## config.mk

```make
export PLATFORM = asap7
export DESIGN_NAME = oam_dma
export DESIGN_NICKNAME = d
export VERILOG_FILES = /design/src/rtl/sm83_pkg.sv /design/src/rtl/oam_dma.sv
export SDC_FILE = /design/constraint.sdc
export NUM_CORES = 1
export LEC_CHECK = 0
export ABC_AREA = 1
export BUFFER_PORTS_ARGS = -buffer_cell BUFx2_ASAP7_75t_R
export CAP_MARGIN = 20
export CORE_MARGIN = 1
export CORE_UTILIZATION = 25
export CORNER = TC
export DETAILED_ROUTE_END_ITERATION = 6
export HOLD_SLACK_MARGIN = 5.0
export PLACE_DENSITY_LB_ADDON = 0.15
export SETUP_SLACK_MARGIN = 10.0
export SYNTH_ARGS = -nofsm -noshare
export SYNTH_HDL_FRONTEND = slang
export SYNTH_SLANG_ARGS = --single-unit
```

## constraint.sdc

```tcl
# times in ps, capacitances in fF
create_clock -name clk -period 736 [get_ports clk]
set_input_delay 110.4 -clock clk [delete_from_list [all_inputs] [get_ports clk]]
set_output_delay 110.4 -clock clk [all_outputs]
set_load 3 [all_outputs]
```

## src/rtl/sm83_pkg.sv

```systemverilog
// Shared SM83 types and memory-map constants; this slice carries the OAM DMA additions.
package sm83_pkg;
  typedef logic [15:0] addr_t;
  typedef logic [7:0]  data_t;

  localparam addr_t DMA_REG_ADDR = 16'hFF46;
  localparam addr_t OAM_BASE     = 16'hFE00;
  localparam int    OAM_LEN      = 160;

  typedef enum logic [1:0] {DMA_IDLE, DMA_STARTUP, DMA_XFER} dma_state_t;
endpackage

```

## src/rtl/oam_dma.sv

```systemverilog
// OAM DMA engine: snoops the source-page register write, then copies OAM_LEN bytes
// into OAM, one byte per T_PER_BYTE-clock slot, driving the memory ports directly.
module oam_dma #(
  parameter int              T_PER_BYTE   = 4,
  parameter sm83_pkg::addr_t OAM_BASE     = sm83_pkg::OAM_BASE,
  parameter int              OAM_LEN      = sm83_pkg::OAM_LEN,
  parameter sm83_pkg::addr_t DMA_REG_ADDR = sm83_pkg::DMA_REG_ADDR
) (
  input  logic            clk,
  input  logic            rst,
  input  logic            cpu_wen,
  input  sm83_pkg::addr_t cpu_addr,
  input  sm83_pkg::data_t cpu_w_data,
  output sm83_pkg::data_t dma_reg,
  output sm83_pkg::addr_t mem_r_addr,
  input  sm83_pkg::data_t mem_r_data,
  output sm83_pkg::addr_t mem_w_addr,
  output sm83_pkg::data_t mem_w_data,
  output logic            mem_wen,
  output logic            dma_active
);
  import sm83_pkg::*;

  localparam int PW = $clog2(T_PER_BYTE);
  localparam logic [PW-1:0] PH_LAST  = PW'(T_PER_BYTE - 1);
  localparam logic [7:0]    IDX_LAST = 8'(OAM_LEN - 1);

  dma_state_t    state, state_nxt;
  logic [PW-1:0] phase, phase_nxt;
  logic [7:0]    idx, idx_nxt;
  data_t         src_page, rd_buf;
  logic          trig;

  assign trig = cpu_wen && (cpu_addr == DMA_REG_ADDR);

  always_ff @(posedge clk or posedge rst) begin
    if (rst) begin
      state    <= DMA_IDLE;
      phase    <= '0;
      idx      <= '0;
      rd_buf   <= '0;
      src_page <= '0;
      dma_reg  <= 8'hFF;
    end else begin
      state <= state_nxt;
      phase <= phase_nxt;
      idx   <= idx_nxt;
      if (state == DMA_XFER && phase == '0)
        rd_buf <= mem_r_data;
      if (trig) begin
        dma_reg <= cpu_w_data;
        // Echo-RAM pages E0-FF alias C0-DF; the readback keeps the raw value.
        src_page <= (cpu_w_data >= 8'hE0) ? cpu_w_data - 8'h20 : cpu_w_data;
      end
    end
  end

  // Outputs come only from registered state; trig only steers the next state.
  always_comb begin
    state_nxt  = state;
    phase_nxt  = phase;
    idx_nxt    = idx;
    dma_active = 1'b0;
    mem_wen    = 1'b0;
    mem_r_addr = '0;
    mem_w_addr = '0;
    mem_w_data = '0;
    case (state)
      DMA_STARTUP: begin
        dma_active = 1'b1;
        if (phase == PH_LAST) begin
          phase_nxt = '0;
          state_nxt = DMA_XFER;
        end else begin
          phase_nxt = phase + 1'b1;
        end
      end
      DMA_XFER: begin
        dma_active = 1'b1;
        if (phase == '0)
          mem_r_addr = {src_page, idx};
        if (phase == PH_LAST) begin
          mem_wen    = 1'b1;
          mem_w_addr = OAM_BASE + {8'h00, idx};
          mem_w_data = rd_buf;
          phase_nxt  = '0;
          if (idx == IDX_LAST) begin
            state_nxt = DMA_IDLE;
            idx_nxt   = '0;
          end else begin
            idx_nxt = idx + 8'd1;
          end
        end else begin
          phase_nxt = phase + 1'b1;
        end
      end
      default: ;
    endcase
    if (trig) begin
      state_nxt = DMA_STARTUP;
      phase_nxt = '0;
      idx_nxt   = '0;
    end
  end
endmodule

```

# Yosys cells after proc, flatten, opt, wreduce, memory -nomap -nowiden
# Index checks and enable logic that the tools add are counted.
# classes
add_sub_neg	4
order_cmp	1
n_eq_ne	8
mux	22
n_reduce_logical	10
# op_table
op	count
16-bit 2-to-1 mux	4
8-bit 2-to-1 mux	7
16-bit == test, second input constant	1
2-bit 2-to-1 mux	7
10-bit by 9-bit adder with 11-bit output, first input constant	1
8-bit by 1-bit adder with 8-bit output, second input constant	1
8-bit == test, second input constant	1
8-bit greater-or-equal comparator, second input constant	1
8-bit by 6-bit subtractor with 8-bit output, second input constant	1
3-bit by 2-bit != test with 1-bit output, second input constant	2
2-bit nonzero test	3
2-bit == test, second input constant	2
2-bit case mux with 2 select lines	1
4-bit AND reduction	1
1-bit 2-to-1 mux	3
3-bit != test, second input constant	1
3-bit nonzero test	1
2-bit by 1-bit adder with 2-bit output, second input constant	1
2-bit by 1-bit == test with 1-bit output, second input constant	1
1-bit logical AND	2
2-bit logical NOT	1
2-bit AND reduction	1
2-bit OR reduction	1
# word_totals
reg_bits	36
input_bits	35
out_inout_bits	50

# Logic depth before layout (Yosys ltp)
# Gate-level depths: netlist of the first run.
# depth
depth_word	5
mapped_depth	8
mapped_depth_nobuf	8

# Least setup slack after synthesis of the first run
# OpenSTA, ideal clock, no wires.
# synth_timing
path_kind	register to output
from	register state[0]
to	output mem_w_addr[3]
t_arrival_ps	220.9
t_required_ps	625.6
slack_ps	404.7
path_stages_with_launch	7
n_path_buf	2
cell_sequence	DFFASRHQNx1 -> INVx3 -> NOR2x2 -> NAND2x2 -> BUFx12f -> BUFx2 -> NOR2x1
# synth_via
elab_chain_cells	2
# synth_rtl
element	line_no	text
start: declaration	oam_dma.sv:28	dma_state_t state, state_nxt;
start signal: assignment	oam_dma.sv:45	state <= state_nxt;
2-bit == test	oam_dma.sv:68	case (state)
16-bit 2-to-1 mux	oam_dma.sv:68	
end: declaration	oam_dma.sv:17	output sm83_pkg::addr_t mem_w_addr,
# Every way passes these cells.

# Worst setup path in the final report of the first run
# layout_timing
from	register state[0]
to	output mem_r_addr[13]
# layout_via
elab_chain_cells	2
# layout_rtl
element	line_no	text
2-bit == test	oam_dma.sv:68	
16-bit 2-to-1 mux	oam_dma.sv:68	
end: declaration	oam_dma.sv:15	output sm83_pkg::addr_t mem_r_addr,
# Every way passes these cells.

==> results.yml, run 1 <==
die:
  die_area_um2: 182
  die_height_um: 13.5
  coreArea_um2: 130
  initial_utilization: 0.255
  num_rows: 42
  die_w_um: 13.5
  io_pins: 85
cts:
  clockBufferDepth: 2
  cts_setup_buffers: 0
  cts_hold_buf: 0
  cts_root_buf: "BUFx4"
  numCtsBuffers: 5
  tritoncts: "done"
  clk_pin_slew_ps: 21
  clk_latency_ps: 55
  post_cts_resized: 0
  cts.sinks: 36
  cts_max_level: 2
grt:
  grt_pass1_vias: 2250
  gr-total-overflow: 0
  grt_pass1_wl_um: 1070
  grt_usage: 0.0467
  grt_max_degree: 37
routing:
  via_per_inst: 5.21
  vias: 2327
  dr.pass1.iters: 2
  remaining_drc_errors: 0
  ant_nets: 0
  totalWireLength_um: 673
  avgRoutedWirePerCell_um: 1.51
  drtIter0Drc: 45
timing:
  slew_headroom: 0.562
  worstMarginPinSlew_ps: 140
  hold_viol: 0
  period_share: 0.644
  timing.fmax_mhz: 2110
  drv_slew: 0
  setup_violations: 0
  rsz0062_at_grt: "no"
  final.setup.tns_ps: 0
  min_period_ps: 474
  fin_skew_ps: 2.63
setup_path:
  worstSetupPathType: "flop to primary output"
  worstPathRequired_ps: 626
  critPathLaunchType: "flop"
  crit_slowest_cell: "DFFASRHQNx1"
  critPathArrivalTime_ps: 363
  path_cells: "INVx3 -> NOR2x2 -> AND3x1 -> BUFx3 -> INVx1 -> NOR2x1 -> BUFx2"
  crit_buf_inv: 4
  slowest_delay_ps: 77
  crit_path_max_fanout: 22
  cp-end-kind: "primary output"
  cpLargestDelayFamily: "buffers and inverters"
finish:
  diodes: 0
  multi_input_area_um2: 16.3
  drive_gt1_frac: 0.320
  final_nets: 398
  seqCellArea_um2: 13.6
  nFillCells: 655
  area_delta_synth_final_pct: 28.7
power:
  pwr-share-seq: 0.398
  cellInternalPower_mw: 0.122
  leakage_nw: 32.7
  ir_drop_v: 0.000776
  sw_frac_of_total: 0.419
  total_power_mw: 0.210
  clkPwrFrac: 0.182
  p_sw_mw: 0.0879
  powerDensity_nw_per_um2: 4920
  pwr-share-comb: 0.421
synthesis:
  syn_area_um2: 33.1
  syn-instance-count: 253
  syn_area_per_cell_um2: 0.131
  ys_seq_area_frac: 0.412
  yosys_warnings: 1
  synth_cell_type_count: 24
  ys_ff_latch: 36
place:
  io_buffers: 83
  dp_hpwl_um: 529
  gp_congestion: 0.526
run_status:
  status: "completed"
min_path:
  worstHoldPathType: "flop to flop"
run:
  drv_cap: 0
[routing by layer]
| metal | routed length (um) | GRT usage | vias to the layer above |
|---|---|---|---|
| M1 | - | - | 950 |
| M2 | 275 | 0.102 | 1197 |
| M3 | 296 | 0.0843 | 136 |
| M4 | 65 | 0.0243 | 44 |
| M5 | 36 | 0.0208 | 0 |
| M6 | 0 | 0 | 0 |
| M7 | 0 | 0 | - |
[kinds of logic (layout without fill, tap and decap cells)]
logic type,Yosys count,in the layout,synth area share
AOI/OAI and AO/OA,37,37,0.109
xor gates and xnor gates,3,3,0.0145
buffers and inverters,49,124,0.0934
DFF,36,36,0.412
other,2,37,0.00264
and+or+nand+nor,126,126,0.368
[placed cells by master (no fill, tap or decap), types with 4 or more instances in the layout]
cell	Yosys	layout
BUFx4	0	5
NAND2x1	22	22
NOR3x1	7	7
TIEHIx1	1	36
BUFx2	11	84
AND3x1	11	11
INVx1	28	28
AO21x1	24	24
OAI21x1	9	9
AOI21x1	4	4
NAND3x1	4	4
AND2x2	10	10
NOR2x1	63	63
DFFASRHQNx1	36	36
[cell type report]
type / count / share of cell area
multi-input combinational: 166 / 0.382
sequential: 36 / 0.320
timing repair buffer: 86 / 0.148
tap: 84 / 0.0575
tie: 37 / 0.0380
inverter: 31 / 0.0353
clock buffer: 7 / 0.0185
[power groups by stage]
| stage | clock [mW] | sequential [mW] | combinational, mW |
|---|---|---|---|
| after floorplan | 0 | 0.0795 | 0.0818 |
| after global placement | 0 | 0.0854 | 0.0893 |
| after detailed placement | 0 | 0.0853 | 0.0895 |
| after CTS | 0.0394 | 0.0837 | 0.0898 |
| after global routing | 0.0412 | 0.0845 | 0.0938 |
| final | 0.0381 | 0.0834 | 0.0882 |
[final timing paths]
path	from	end	slack, ps	depth (start not counted)
max	state[0]	mem_r_addr[13]	262	7
min	state[0]	state[0]	68	1
max reg2reg	state[0]	idx[3]	420	7
min reg2reg	state[0]	state[0]	68	1
max in group asynchronous	rst	dma_reg[5]	581	3
min in group asynchronous	rst	src_page[3]	92	3
[through the flow]
| step | cell area, um^2 | utilization | setup slack [ps] | cells | hold slack [ps] |
|---|---|---|---|---|---|
| finish | 42.6 | 0.328 | 262 | 447 | 68.1 |
| global route | 42.6 | 0.328 | 239 | 447 | 71.3 |
| CTS | 42.6 | 0.328 | 257 | 447 | 68.7 |
| detailed placement | 41.8 | 0.322 | 321 | 440 | 69.1 |
| global placement | 41.8 | 0.322 | 321 | 440 | 68.5 |
| floorplan | 34.6 | - | 405 | 288 | 67.0 |
[Yosys cell counts]
| master | count | area (um^2) |
|---|---|---|
| NOR2x2 | 3 | 0.437 |
| DFFASRHQNx1 | 36 | 13.6 |
| TIELOx1 | 1 | 0.0437 |
| BUFx2 | 11 | 0.802 |
| AOI21x1 | 4 | 0.467 |
| NAND2x1 | 22 | 1.92 |
| NAND3x1 | 4 | 0.642 |
| TIEHIx1 | 1 | 0.0437 |
| BUFx3 | 6 | 0.525 |
| AND3x1 | 11 | 0.962 |
| XOR2x2 | 3 | 0.481 |
| INVx8 | 1 | 0.146 |
| INVx3 | 1 | 0.0729 |
| NOR2x1 | 63 | 5.51 |
| OR2x2 | 1 | 0.0875 |
| NOR3x1 | 7 | 1.12 |
| OAI21x1 | 9 | 1.05 |
| AND2x2 | 10 | 0.875 |
| OR3x1 | 2 | 0.175 |
| INVx1 | 28 | 1.22 |
| AO21x1 | 24 | 2.10 |
| BUFx12f | 1 | 0.262 |
| INVx2 | 1 | 0.0583 |
| NAND2x2 | 3 | 0.437 |
No activity file was read; power rests on OpenSTA's default activity.
==> run 2, diff against run 1 <==
==> constraint.sdc (replaced) <==
# times in ps, capacitances in fF
create_clock -name clk -period 415 [get_ports clk]
set_input_delay 62.25 -clock clk [delete_from_list [all_inputs] [get_ports clk]]
set_output_delay 62.25 -clock clk [all_outputs]
set_load 3 [all_outputs]
==> run 2 against run 1 <==
  * Count of clock-buffer cells in the layout unchanged
  * Global-route usage increased by 0.22 points
  * Final cell count is 0.22% higher
  * Sequential share of layout area decreased by 0.11 points
  * Non-clock buffer count did not move
  * Highest routed layer unchanged
  * Combinational power is 79% higher
  * Core utilization increased by 0.11 points
  * Register-to-register slack worse by 320 ps
  * Critical path depth down 2
  * Critical path type unchanged
  * Clock skew increased by 0.56 ps
  * Worst hold slack worse by 42 ps
==> results.yml, run 2 (synthesized netlist as in run 1, its figures left out) <==
run_status:
  status: "completed"
routing:
  drtIter0Drc: 42
  totalWireLength_um: 702
  vias: 2363
  dr.pass1.iters: 2
  remaining_drc_errors: 0
  avgRoutedWirePerCell_um: 1.57
  ant_nets: 0
  via_per_inst: 5.27
timing:
  slew_headroom: 0.449
  fin_skew_ps: 3.19
  hold_viol: 0
  period_share: 0.922
  min_period_ps: 383
  setup_violations: 0
  worstMarginPinSlew_ps: 176
  drv_slew: 0
  hold-worst-slack_ps: 25.9
  final.setup.tns_ps: 0
  timing.fmax_mhz: 2610
  rsz0062_at_grt: "no"
power:
  sw_frac_of_total: 0.420
  clkPwrFrac: 0.196
  p_sw_mw: 0.160
  pwr-share-seq: 0.389
  powerDensity_nw_per_um2: 8890
  cellInternalPower_mw: 0.220
  leakage_nw: 32.9
  ir_drop_v: 0.00148
  pwr-share-comb: 0.414
die:
  initial_utilization: 0.255
  die_area_um2: 182
  io_pins: 85
  coreArea_um2: 130
  die_height_um: 13.5
  num_rows: 42
  die_w_um: 13.5
place:
  dp_cells: 440
  dp_hpwl_um: 548
  io_buffers: 83
  gp_congestion: 0.522
cts:
  clockBufferDepth: 2
  numCtsBuffers: 5
  cts_max_level: 2
  cts_setup_buffers: 0
  cts_root_buf: "BUFx4"
  cts.sinks: 36
  cts_hold_buf: 0
  clk_pin_slew_ps: 23
  clk_latency_ps: 56
  post_cts_resized: 0
  tritoncts: "done"
finish:
  drive_gt1_frac: 0.321
  final_common_cell: "BUFx2"
  final_nets: 398
  diodes: 0
  final_cell_mix: "83 x BUFx2, 63 x NOR2x1, 36 x DFFASRHQNx1, 36 x TIEHIx1, 28 x INVx1"
  fin_cells: 448
  area_delta_synth_final_pct: 29.1
setup_path:
  crit_path_max_fanout: 20
  critPathArrivalTime_ps: 320
  r2r_end: "idx[3]"
  worstSetupPathType: "flop to primary output"
  cp-end-kind: "primary output"
  worstPathRequired_ps: 353
  reg2reg_slack_ps: 98
  endpoint: "mem_w_addr[2]"
  critPathLaunchType: "flop"
  setup.worst_path.start: "state[0]"
  r2r_start: "state[0]"
  rr_worst_depth: 7
grt:
  grt_pass1_wl_um: 1120
  grt_pass1_vias: 2340
  gr-total-overflow: 0
  grt_usage: 0.0489
  grt_max_degree: 30
run:
  drv_cap: 0
min_path:
  worstHoldPathType: "input pin to flop"
[run 2: power by group through the flow]
stage / Sequential, mW / Combinational, mW / Clock, mW
after floorplan: 0.141 / 0.145 / 0
after global placement: 0.151 / 0.159 / 0
after detailed placement: 0.151 / 0.159 / 0
after CTS: 0.148 / 0.159 / 0.0771
after global routing: 0.150 / 0.167 / 0.0802
final: 0.148 / 0.158 / 0.0745
[run 2: per-stage QoR]
| step | setup slack, ps | power [mW] | area, um^2 | utilization |
|---|---|---|---|---|
| floorplan | 132 | 0.286 | 34.6 | - |
| global placement | 100 | 0.310 | 41.8 | 0.322 |
| detailed placement | 97.9 | 0.310 | 41.8 | 0.322 |
| CTS | 32.3 | 0.385 | 42.7 | 0.329 |
| global route | 19.5 | 0.397 | 42.7 | 0.329 |
| finish | 32.3 | 0.380 | 42.7 | 0.329 |
[run 2: critical path, stage by stage, from the launching register on]
cell,delay (ps)
DFFASRHQNx1,78
INVx3,17
NOR2x2,20
NAND2x2,71
NOR2x1,36
BUFx2,34
[run 2: layout make-up]
type                       count  area, um^2
fill                         679        87.1
multi-input combinational    166        16.3
sequential                    36        13.6
timing repair buffer          86        6.31
tap                           84        2.45
tie                           37        1.62
inverter                      31        1.50
clock buffer                   7       0.860
clock inverter                 1      0.0729
[run 2: metal layers]
| layer | part of all wire | global-route usage | wire [um] |
|---|---|---|---|
| M6 | 0 | 0 | 0 |
| M7 | 0 | 0 | 0 |
| M3 | 0.43 | 0.0869 | 300 |
| M4 | 0.091 | 0.0212 | 64 |
| M2 | 0.42 | 0.110 | 296 |
| M5 | 0.060 | 0.0245 | 42 |
[run 2: worst min-delay path by stage]
stage,startpoint,end,slack [ps],depth (start not counted)
global placement,state[0],state[0],68,1
finish,cpu_w_data[4],src_page[4],26,2
detailed placement,state[0],state[0],69,1
floorplan,state[0],state[0],67,1
global route,mem_r_data[1],rd_buf[1],23,2
CTS,cpu_w_data[1],src_page[1],24,2
==> run 3, diff against run 2 <==
--- a/config.mk
+++ b/config.mk
@@ -7,7 +7,6 @@
 export LEC_CHECK = 0
 export ABC_AREA = 1
 export BUFFER_PORTS_ARGS = -buffer_cell BUFx2_ASAP7_75t_R
-export CAP_MARGIN = 20
 export CORE_MARGIN = 1
 export CORE_UTILIZATION = 25
 export CORNER = TC
==> constraint.sdc (replaced) <==
# times in ps, capacitances in fF
create_clock -name clk -period 415 [get_ports clk]
set_input_delay 41.5 -clock clk [delete_from_list [all_inputs] [get_ports clk]]
set_output_delay 41.5 -clock clk [all_outputs]
set_load 3 [all_outputs]
==> run 3 against run 2 <==
  * Global-route usage about the same
  * Sequential cell count unchanged
  * Wire length grew 0.71%
  * Sequential share of layout area fell by 0.48 points
==> results.yml, run 3 (synthesized netlist as in run 1, its figures left out) <==
run_status:
  status: "completed"
setup_path:
  setup.worst_path.start: "state[0]"
  critPathArrivalTime_ps: 316
  cp-end-kind: "primary output"
  crit_path_max_fanout: 20
  rr_worst_depth: 7
  slowest_delay_ps: 78
  worstSetupPathType: "flop to primary output"
  cp.depth: 5
  worstPathRequired_ps: 374
  cpLargestDelayFamily: "simple AND/OR/NAND/NOR gates"
  crit_buf_inv: 2
  reg2reg_slack_ps: 106
  critPathLaunchType: "flop"
  path_cells: "INVx3 -> NOR2x2 -> NAND2x2 -> NOR2x1 -> BUFx2"
  r2r_start: "state[0]"
  crit_slowest_cell: "DFFASRHQNx1"
die:
  initial_utilization: 0.255
  die_w_um: 13.5
  die_area_um2: 182
  die_height_um: 13.5
  num_rows: 42
  io_pins: 85
  coreArea_um2: 130
grt:
  grt_pass1_wl_um: 1130
  grtUsagem2: 0.115
  grt_max_degree: 33
  grt_pass1_vias: 2327
  grt_usage: 0.0486
  gr-total-overflow: 0
  m3_usage: 0.0853
  grt.busiest_layer: "M2"
  grt_util_m4: 0.0205
routing:
  wl_m4_um: 59
  via_per_inst: 5.29
  vias: 2424
  wl_m3_um: 302
  remaining_drc_errors: 0
  dr.pass1.iters: 2
  avgRoutedWirePerCell_um: 1.54
  ant_nets: 0
  drt-m2-wl_um: 308
  totalWireLength_um: 707
  drtIter0Drc: 85
timing:
  drv_slew: 0
  hold_viol: 0
  slew_headroom: 0.281
  setup_violations: 0
  min_period_ps: 357
  rsz0062_at_grt: "no"
  fin_skew_ps: 3.14
  hold-worst-slack_ps: 6.91
  timing.fmax_mhz: 2800
  setup_ws_ps: 57.8
  worstMarginPinSlew_ps: 230
  period_share: 0.861
  final.setup.tns_ps: 0
cts:
  clk_pin_slew_ps: 22
  cts_max_level: 2
  cts_hold_buf: 4
  cts.sinks: 36
  clk_latency_ps: 55
  cts_setup_buffers: 0
  tritoncts: "done"
  numCtsBuffers: 5
  post_cts_resized: 0
  clockBufferDepth: 2
  cts_root_buf: "BUFx4"
finish:
  multi_input_area_um2: 16.3
  seqCellArea_um2: 13.6
  final_util: 0.334
  final_cell_mix: "95 x BUFx2, 63 x NOR2x1, 36 x DFFASRHQNx1, 36 x TIEHIx1, 28 x INVx1"
  area_delta_synth_final_pct: 31.1
  nFillCells: 683
  drive_gt1_frac: 0.340
  diodes: 0
  final_common_cell: "BUFx2"
  final_nets: 409
place:
  dp_hpwl_um: 541
  pre_cts_ws_ps: 100
  gp_congestion: 0.510
  io_buffers: 83
min_path:
  min_from: "cpu_w_data[4]"
  whs_path_depth: 2
  worstHoldPathType: "input pin to flop"
power:
  powerDensity_nw_per_um2: 8680
  total_power_mw: 0.376
  leakage_nw: 33.4
  ir_drop_v: 0.00143
run:
  drv_cap: 0
## run 3: cell types whose count changed in the layout (fill, tap and decap cells not counted)
cell	previous run	this run
INVx3	2	1
BUFx8	2	0
BUFx2	83	95
BUFx10	0	1
## run 3: metrics by stage
step,instance area [um^2],instances
CTS,42.9,451
global route,43.4,458
global placement,41.8,440
finish,43.4,458
floorplan,34.6,288
detailed placement,41.8,440
## run 3: metal layers
metal | share of wire | up-vias
M4 | 0.083 | 45
M5 | 0.052 | 0
M2 | 0.44 | 1293
M6 | 0 | 0
M7 | 0 | -
M3 | 0.43 | 114
M1 | - | 972
## run 3: power breakdown
part / internal [mW] / total (mW) / switching [mW] / leakage [nW]
Sequential: 0.118 / 0.149 / 0.0302 / 6.79
Clock: 0.0343 / 0.0682 / 0.0339 / 0.972
Combinational: 0.0647 / 0.160 / 0.0950 / 25.7
## run 3: final timing paths
kind                                 end
setup reg to reg                  idx[3]
hold / removal               src_page[4]
max in group asynchronous         idx[7]
min in group asynchronous    src_page[3]
setup / recovery           mem_w_addr[2]
hold reg to reg                 state[0]
## run 3: layout make-up
| type | instances | area share |
|---|---|---|
| multi-input cells | 166 | 0.375 |
| flip-flops and latches | 36 | 0.315 |
| repair buffers | 97 | 0.164 |
| well taps | 84 | 0.0565 |
| tie cells | 37 | 0.0373 |
| inverters | 31 | 0.0346 |
| clock buffers | 7 | 0.0181 |
